`src/rtl/banco_registros_param_if.sv`:
```
// banco_registros_param_if
//   Bus bundle for the parametrised register bank: write port, two read
//   addresses, bulk-clear request and the returned read data / status.
//   master : drives Entrada, HabilitarEscritura, DireccionEscritura,
//            DireccionA, DireccionB, Limpiar; observes SalidaA, SalidaB,
//            Ocupado, EscrituraIgnorada.
//   slave  : the register bank side (mirror of master).
interface banco_registros_param_if #(
   parameter int ANCHO     = 16,
   parameter int ANCHO_DIR = 3
);
   logic [ANCHO-1:0]     Entrada;
   logic                 HabilitarEscritura;
   logic [ANCHO_DIR-1:0] DireccionEscritura;
   logic [ANCHO_DIR-1:0] DireccionA;
   logic [ANCHO_DIR-1:0] DireccionB;
   logic                 Limpiar;
   logic [ANCHO-1:0]     SalidaA;
   logic [ANCHO-1:0]     SalidaB;
   logic                 Ocupado;
   logic                 EscrituraIgnorada;

   modport master (
      output Entrada, HabilitarEscritura, DireccionEscritura,
             DireccionA, DireccionB, Limpiar,
      input  SalidaA, SalidaB, Ocupado, EscrituraIgnorada
   );

   modport slave (
      input  Entrada, HabilitarEscritura, DireccionEscritura,
             DireccionA, DireccionB, Limpiar,
      output SalidaA, SalidaB, Ocupado, EscrituraIgnorada
   );
endinterface

```
`src/rtl/banco_registros_param.sv`:
```
// banco_registros_param
//   Parametrised register file: two combinational read ports, one
//   synchronous write port with write-to-read bypass, asynchronous
//   active-low reset of contents, and a sequential bulk-clear engine
//   (one entry per clock, ascending) with a busy flag.
//   Ports:
//     Reloj     - clock, all state changes on the rising edge
//     Reiniciar - asynchronous active-low reset
//     bus       - banco_registros_param_if.slave (write/read/clear bus)
//   Optional build macro BANCO_R0_CERO_EN: entry 0 reads as zero, writes
//   to it are dropped silently and it never bypasses.
module banco_registros_param #(
   parameter int ANCHO       = 16,
   parameter int PROFUNDIDAD = 8,
   parameter int ANCHO_DIR   = 3
) (
   input logic                     Reloj,
   input logic                     Reiniciar,
   banco_registros_param_if.slave  bus
);

`ifdef BANCO_R0_CERO_EN
   localparam bit R0_CERO = 1'b1;
`else
   localparam bit R0_CERO = 1'b0;
`endif

   localparam logic [ANCHO_DIR:0] LIMITE = (ANCHO_DIR+1)'(PROFUNDIDAD);
   localparam logic [ANCHO_DIR:0] ULTIMO = (ANCHO_DIR+1)'(PROFUNDIDAD-1);

   typedef enum logic {REPOSO, LIMPIANDO} estado_t;

   estado_t              estado, estadoSig;
   logic [ANCHO_DIR:0]   indice;
   logic [ANCHO-1:0]     memoria [PROFUNDIDAD];
   logic                 escrituraIgnoradaQ;

   logic                 direccionEscribible;
   logic                 escrituraAceptada;
   logic                 escrituraDescartada;
   logic [PROFUNDIDAD-1:0] escribirEntrada;
   logic [PROFUNDIDAD-1:0] limpiarEntrada;
   logic [ANCHO-1:0]     valorA, valorB;

   // A write targets a real, writable entry (in range, and not a
   // hardwired entry 0); anything else is dropped without a pulse.
   always_comb begin
      direccionEscribible = ({1'b0, bus.DireccionEscritura} < LIMITE) &&
                            !(R0_CERO && (bus.DireccionEscritura == '0));
      escrituraAceptada   = bus.HabilitarEscritura && direccionEscribible &&
                            (estado == REPOSO);
      escrituraDescartada = bus.HabilitarEscritura && direccionEscribible &&
                            (estado == LIMPIANDO);
   end

   always_comb begin
      escribirEntrada = '0;
      limpiarEntrada  = '0;
      for (int unsigned i = 0; i < PROFUNDIDAD; i++) begin
         escribirEntrada[i] = escrituraAceptada &&
                              (bus.DireccionEscritura == i[ANCHO_DIR-1:0]);
         limpiarEntrada[i]  = (estado == LIMPIANDO) &&
                              (indice == (ANCHO_DIR+1)'(i));
      end
   end

   // FSM state register
   always_ff @(posedge Reloj or negedge Reiniciar) begin
      if (!Reiniciar) begin
         estado <= REPOSO;
      end else begin
         estado <= estadoSig;
      end
   end

   // FSM next state
   always_comb begin
      estadoSig = estado;
      case (estado)
         REPOSO: begin
            if (bus.Limpiar) estadoSig = LIMPIANDO;
         end
         LIMPIANDO: begin
            if (indice == ULTIMO) estadoSig = REPOSO;
         end
         default: estadoSig = REPOSO;
      endcase
   end

   // Sweep index: held at 0 while idle so the sweep always starts at entry 0.
   always_ff @(posedge Reloj or negedge Reiniciar) begin
      if (!Reiniciar) begin
         indice <= '0;
      end else if (estado == LIMPIANDO) begin
         indice <= indice + 1'b1;
      end else begin
         indice <= '0;
      end
   end

   always_ff @(posedge Reloj or negedge Reiniciar) begin
      if (!Reiniciar) begin
         escrituraIgnoradaQ <= 1'b0;
      end else begin
         escrituraIgnoradaQ <= escrituraDescartada;
      end
   end

   always_ff @(posedge Reloj or negedge Reiniciar) begin
      if (!Reiniciar) begin
         for (int unsigned i = 0; i < PROFUNDIDAD; i++) memoria[i] <= '0;
      end else begin
         for (int unsigned i = 0; i < PROFUNDIDAD; i++) begin
            if (limpiarEntrada[i]) begin
               memoria[i] <= '0;
            end else if (escribirEntrada[i]) begin
               memoria[i] <= bus.Entrada;
            end
         end
      end
   end

   // Reads: out-of-range addresses match no entry and fall through to 0.
   always_comb begin
      valorA = '0;
      for (int unsigned i = 0; i < PROFUNDIDAD; i++) begin
         if (bus.DireccionA == i[ANCHO_DIR-1:0]) valorA = memoria[i];
      end
      if (escrituraAceptada && (bus.DireccionA == bus.DireccionEscritura)) begin
         valorA = bus.Entrada;
      end
      if (R0_CERO && (bus.DireccionA == '0)) valorA = '0;
   end

   always_comb begin
      valorB = '0;
      for (int unsigned i = 0; i < PROFUNDIDAD; i++) begin
         if (bus.DireccionB == i[ANCHO_DIR-1:0]) valorB = memoria[i];
      end
      if (escrituraAceptada && (bus.DireccionB == bus.DireccionEscritura)) begin
         valorB = bus.Entrada;
      end
      if (R0_CERO && (bus.DireccionB == '0)) valorB = '0;
   end

   assign bus.SalidaA           = valorA;
   assign bus.SalidaB           = valorB;
   assign bus.Ocupado           = (estado == LIMPIANDO);
   assign bus.EscrituraIgnorada = escrituraIgnoradaQ;

endmodule

```
`src/flat_wrapper.sv`:
```
// flat-port wrapper written by rule: the top's interface ports become plain ports
module banco_registros_param_flat 
#(
   parameter int ANCHO       = 16,
   parameter int PROFUNDIDAD = 8,
   parameter int ANCHO_DIR   = 3
)
  (Reloj, Reiniciar, bus_Entrada, bus_HabilitarEscritura, bus_DireccionEscritura, bus_DireccionA, bus_DireccionB, bus_Limpiar, bus_SalidaA, bus_SalidaB, bus_Ocupado, bus_EscrituraIgnorada);
  banco_registros_param_if #(.ANCHO(ANCHO), .ANCHO_DIR(ANCHO_DIR)) bus_i ();
  input logic Reloj;
  input logic Reiniciar;
  input wire logic [$bits(bus_i.Entrada)-1:0] bus_Entrada;
  input wire logic [$bits(bus_i.HabilitarEscritura)-1:0] bus_HabilitarEscritura;
  input wire logic [$bits(bus_i.DireccionEscritura)-1:0] bus_DireccionEscritura;
  input wire logic [$bits(bus_i.DireccionA)-1:0] bus_DireccionA;
  input wire logic [$bits(bus_i.DireccionB)-1:0] bus_DireccionB;
  input wire logic [$bits(bus_i.Limpiar)-1:0] bus_Limpiar;
  output wire logic [$bits(bus_i.SalidaA)-1:0] bus_SalidaA;
  output wire logic [$bits(bus_i.SalidaB)-1:0] bus_SalidaB;
  output wire logic [$bits(bus_i.Ocupado)-1:0] bus_Ocupado;
  output wire logic [$bits(bus_i.EscrituraIgnorada)-1:0] bus_EscrituraIgnorada;
  assign bus_i.Entrada = bus_Entrada;
  assign bus_i.HabilitarEscritura = bus_HabilitarEscritura;
  assign bus_i.DireccionEscritura = bus_DireccionEscritura;
  assign bus_i.DireccionA = bus_DireccionA;
  assign bus_i.DireccionB = bus_DireccionB;
  assign bus_i.Limpiar = bus_Limpiar;
  assign bus_SalidaA = bus_i.SalidaA;
  assign bus_SalidaB = bus_i.SalidaB;
  assign bus_Ocupado = bus_i.Ocupado;
  assign bus_EscrituraIgnorada = bus_i.EscrituraIgnorada;
  banco_registros_param #(.ANCHO(ANCHO), .PROFUNDIDAD(PROFUNDIDAD), .ANCHO_DIR(ANCHO_DIR)) u_core (.Reloj(Reloj), .Reiniciar(Reiniciar), .bus(bus_i));
endmodule
```
`config.mk`:
```
export PLATFORM = asap7
export DESIGN_NAME = banco_registros_param_flat
export DESIGN_NICKNAME = d
export VERILOG_FILES = /design/src/rtl/banco_registros_param_if.sv /design/src/rtl/banco_registros_param.sv /design/src/flat_wrapper.sv
export SDC_FILE = /design/constraint.sdc
export NUM_CORES = 1
export LEC_CHECK = 0
export BUFFER_PORTS_ARGS = -buffer_cell BUFx2_ASAP7_75t_R
export CAP_MARGIN = 20
export CORE_ASPECT_RATIO = 0.5
export CORE_UTILIZATION = 45
export CORNER = BC
export CTS_BUF_LIST = BUFx8_ASAP7_75t_R
export CTS_CLUSTER_DIAMETER = 5
export DETAILED_ROUTE_END_ITERATION = 10
export PLACE_DENSITY_LB_ADDON = 0.12
export SYNTH_ARGS = -nofsm -noshare
export SYNTH_HDL_FRONTEND = slang
export SYNTH_SLANG_ARGS = --single-unit
```
`constraint.sdc`:
```
# times in ps, capacitances in fF
create_clock -name Reloj -period 250 [get_ports Reloj]
set_input_delay 25 -clock Reloj [delete_from_list [all_inputs] [get_ports Reloj]]
set_output_delay 25 -clock Reloj [all_outputs]
set_load 1 [all_outputs]
```
==> results.json <==
{
  "outcome": "complete, but fails checks",
  "violations_in_the_final_reports": "negative setup slack",
  "syn_area_sq_um": 121,
  "nNetsFinal": 1106,
  "grt_setup_unrepaired": "true",
  "final_min_period_over_clock_period_pct": 103,
  "achievable-frequency_mhz": 3890,
  "layout_setup_ws_ps": -6.88,
  "vias": 10600,
  "finalHoldViolCount": 0,
  "wl_per_cell_um": 3.40,
  "floorplan.die.width_um": 25.2,
  "vias_per_cell": 9.03,
  "preCtsSetupSlack_ps": 16.8,
  "grt_util_all_layers_pct": 14.2,
  "fin_area_sq_um": 141,
  "worstPathRequired_ps": 225,
  "numPortBuffers": 62,
  "critical_path.max_fanout": 5,
  "placement_rows": 42,
  "drv_cap": 0,
  "gp_routability_congestion": 0.627,
  "die_height_um": 13.6,
  "cell_area_placed_sq_um": 134,
  "worstSetupEndpointType": "output pin",
  "postRouteAntennaNets": 0,
  "die_area_sq_um": 342,
  "cts_bufs_inserted": 17,
  "startpoint_type": "flop",
  "clockRootBuffer": "BUFx8",
  "finish.utilization_pct": 53.8,
  "yosys_register_bits": 134,
  "grt_pass1_vias": 8980,
  "yosysWarnings": 1,
  "detailed_place_hpwl_um": 2530,
  "worst_slew_margin_rel_pct": 51.3,
  "shortest_period_the_worst_path_allows_ps": 257,
  "worstPathArrival_ps": 232,
  "timing.final.setup_violations": 16,
  "sequential_fraction_of_the_synthesis_area_pct": 42.0,
  "tightest_slew_ps": 156,
  "crit_type": "flop to output pin",
  "final_layout_size_suffix_gt1_share_pct": 27.2,
  "area_added_between_synthesis_and_finish_pct": 16.6,
  "ir_drop_mv": 6.54,
  "insertedDiodeCount": 0,
  "grt_max_degree": 42,
  "initial_core_util_pct": 46.1,
  "clockBufferDepth": 2,
  "grt_pass1_wl_um": 5650,
  "detailed_router_iteration_count_before_antenna_repair": 4,
  "syn_area_per_cell_sq_um": 0.144,
  "cts-htree-levels": 4,
  "fill_cells": 1458,
  "fp.coreArea_sq_um": 262,
  "grt.overflow.total": 0,
  "remaining_drc_errors": 0,
  "synth_cells": 842,
  "io_pins": 63,
  "totalWireLength_um": 3990,
  "cts_tree": "built",
  "hp_class": "primary input to flop",
  "cts.clk_slew.worst_paths_ps": 12,
  "tritoncts_num_sinks": 134,
  "p_leak_nw": 70.3,
  "worst_skew_pair.late_latency_ps": 50,
  "clock-skew-final_ps": 3.05,
  "drt_iter0_markers": 356,
  "power.density_cell_area_nw_per_um2": 21900,
  "timing.final.max_slew_violations": 0,
  "synthDistinctLibCells": 39
}
==> path summary, 6_finish.rpt <==
kind	startpoint	slack [ps]	cells past startpoint	endpoint
min in group asynchronous	Reiniciar	3	3	u_core.bus.EscrituraIgnorada
max in group asynchronous	Reiniciar	155	4	u_core.memoria[89]
setup / recovery	u_core.bus.Ocupado	-7	7	bus_SalidaA[14]
hold / removal	bus_Entrada[1]	2	2	u_core.memoria[17]
setup reg to reg	u_core.bus.Ocupado	23	6	u_core.memoria[104]
hold reg to reg	u_core.memoria[69]	50	2	u_core.memoria[69]
==> stage by stage <==
step	power (mW)	TNS, ps	cells	hold slack, ps
6_report	3.08	-33.6	1171	2.17
3_5_place_dp	2.33	0	1110	40.8
4_1_cts	3.05	-14.9	1170	0.251
2_1_floorplan	2.06	0	975	8.10
5_1_grt	3.16	-121	1171	1.60
3_3_place_gp	2.33	0	1110	40.6
==> final cells by class <==
type                    instances  area, sq um  area share [%]
flip-flops and latches        134         50.8            36.0
repair buffers                140         12.3            8.75
clock buffers                  21         3.67            2.61
inverters                     152         6.69            4.75
clock inverters                 8        0.437           0.310
tie cells                     134         5.86            4.16
multi-input cells             498         58.7            41.6
well taps                      84         2.45            1.74
==> state kept, by name (all words and copies together) (netlist names) <==
register,count
u_core.bus.EscrituraIgnorada,1
u_core.memoria,128
u_core.bus.Ocupado,1
u_core.indice,4
==> repair_timing <==
action	CTS	global route
hold endpoints to repair	137	0
pin swaps	3	4
setup buffers	9	1
resized for setup	16	14
setup endpoints to repair	32	27
hold buffers	22	0
==> placed cells by master (no fill, tap or decap), types with 6 or more instances in the layout <==
| cell | n |
|---|---|
| BUFx3 | 63 |
| DFFASRHQNx1 | 134 |
| AND5x1 | 6 |
| OA211x2 | 26 |
| AND2x2 | 17 |
| TIEHIx1 | 134 |
| BUFx8 | 21 |
| AO21x1 | 49 |
| OA22x2 | 25 |
| OAI22x1 | 40 |
| INVx1 | 153 |
| BUFx6f | 16 |
| OR2x2 | 10 |
| BUFx2 | 60 |
| AO221x1 | 18 |
| OA222x2 | 6 |
| NAND2x1 | 46 |
| AO222x2 | 9 |
| AO22x1 | 131 |
| OR3x1 | 15 |
| OR4x1 | 9 |
| NOR2x1 | 33 |
| OA21x2 | 20 |
==> kinds of logic (layout without fill, tap and decap cells) <==
logic type	after synthesis	after routing	synth area share, %
DFF	134	134	42.0
and+or+nand+nor	153	153	11.8
AOI/OAI and AO/OA	338	338	35.6
other	1	134	0.0362
xor gates and xnor gates	7	7	0.965
buffers and inverters	209	321	9.57
==> Yosys cell counts (all sizes together) <==
master	number	share of area, %
INV	152	5.5
DFFASRHQN	134	42
AO22	131	14
BUF	57	4.0
AO21	49	3.5
NAND2	47	3.4
OAI22	40	4.8
NOR2	33	2.4
OA211	26	2.5
OA22	25	3.0
OA21	20	1.7
AO221	18	2.2
AND2	17	1.2
OR3	16	1.2
OR2	10	0.72
AND4	9	0.81
AO222	9	1.3
OR4	9	0.76
AND5	7	0.82
OA222	6	0.87
OAI21	5	0.48
XNOR2	4	0.55
AND3	3	0.22
AOI21	3	0.29
AOI22	3	0.36
OA33	3	0.36
XOR2	3	0.41
NAND3	1	0.13
NOR3	1	0.13
TIEHI	1	0.036
==> where the power goes <==
part	leakage [nW]	internal [mW]	total (mW)	switching, mW
Combinational	53.3	0.573	1.18	0.602
Clock	3.42	0.387	0.698	0.311
Sequential	13.6	0.960	1.21	0.247
==> layer usage <==
| layer | share of wire (%) | routed length (um) | GRT usage (%) | up-vias |
|---|---|---|---|---|
| M7 | 0 | 0 | 0 | - |
| M6 | 0.050 | 2 | 0 | 0 |
| M4 | 18 | 716 | 6.38 | 113 |
| M5 | 2.4 | 94 | 2.82 | 2 |
| M2 | 36 | 1420 | 34.6 | 5938 |
| M3 | 44 | 1750 | 25.9 | 1134 |
| M1 | - | - | - | 3386 |
==> worst max-delay path: stages, from the launching register on <==
cell and delay, ps:
DFFASRHQNx1 52, NAND2x1 8, OR2x2 19, OR3x2 35, BUFx6f 21, OA21x2 14, AOI22x1 11, BUFx3 15
Note: power is estimated with default switching activity, not from simulation.
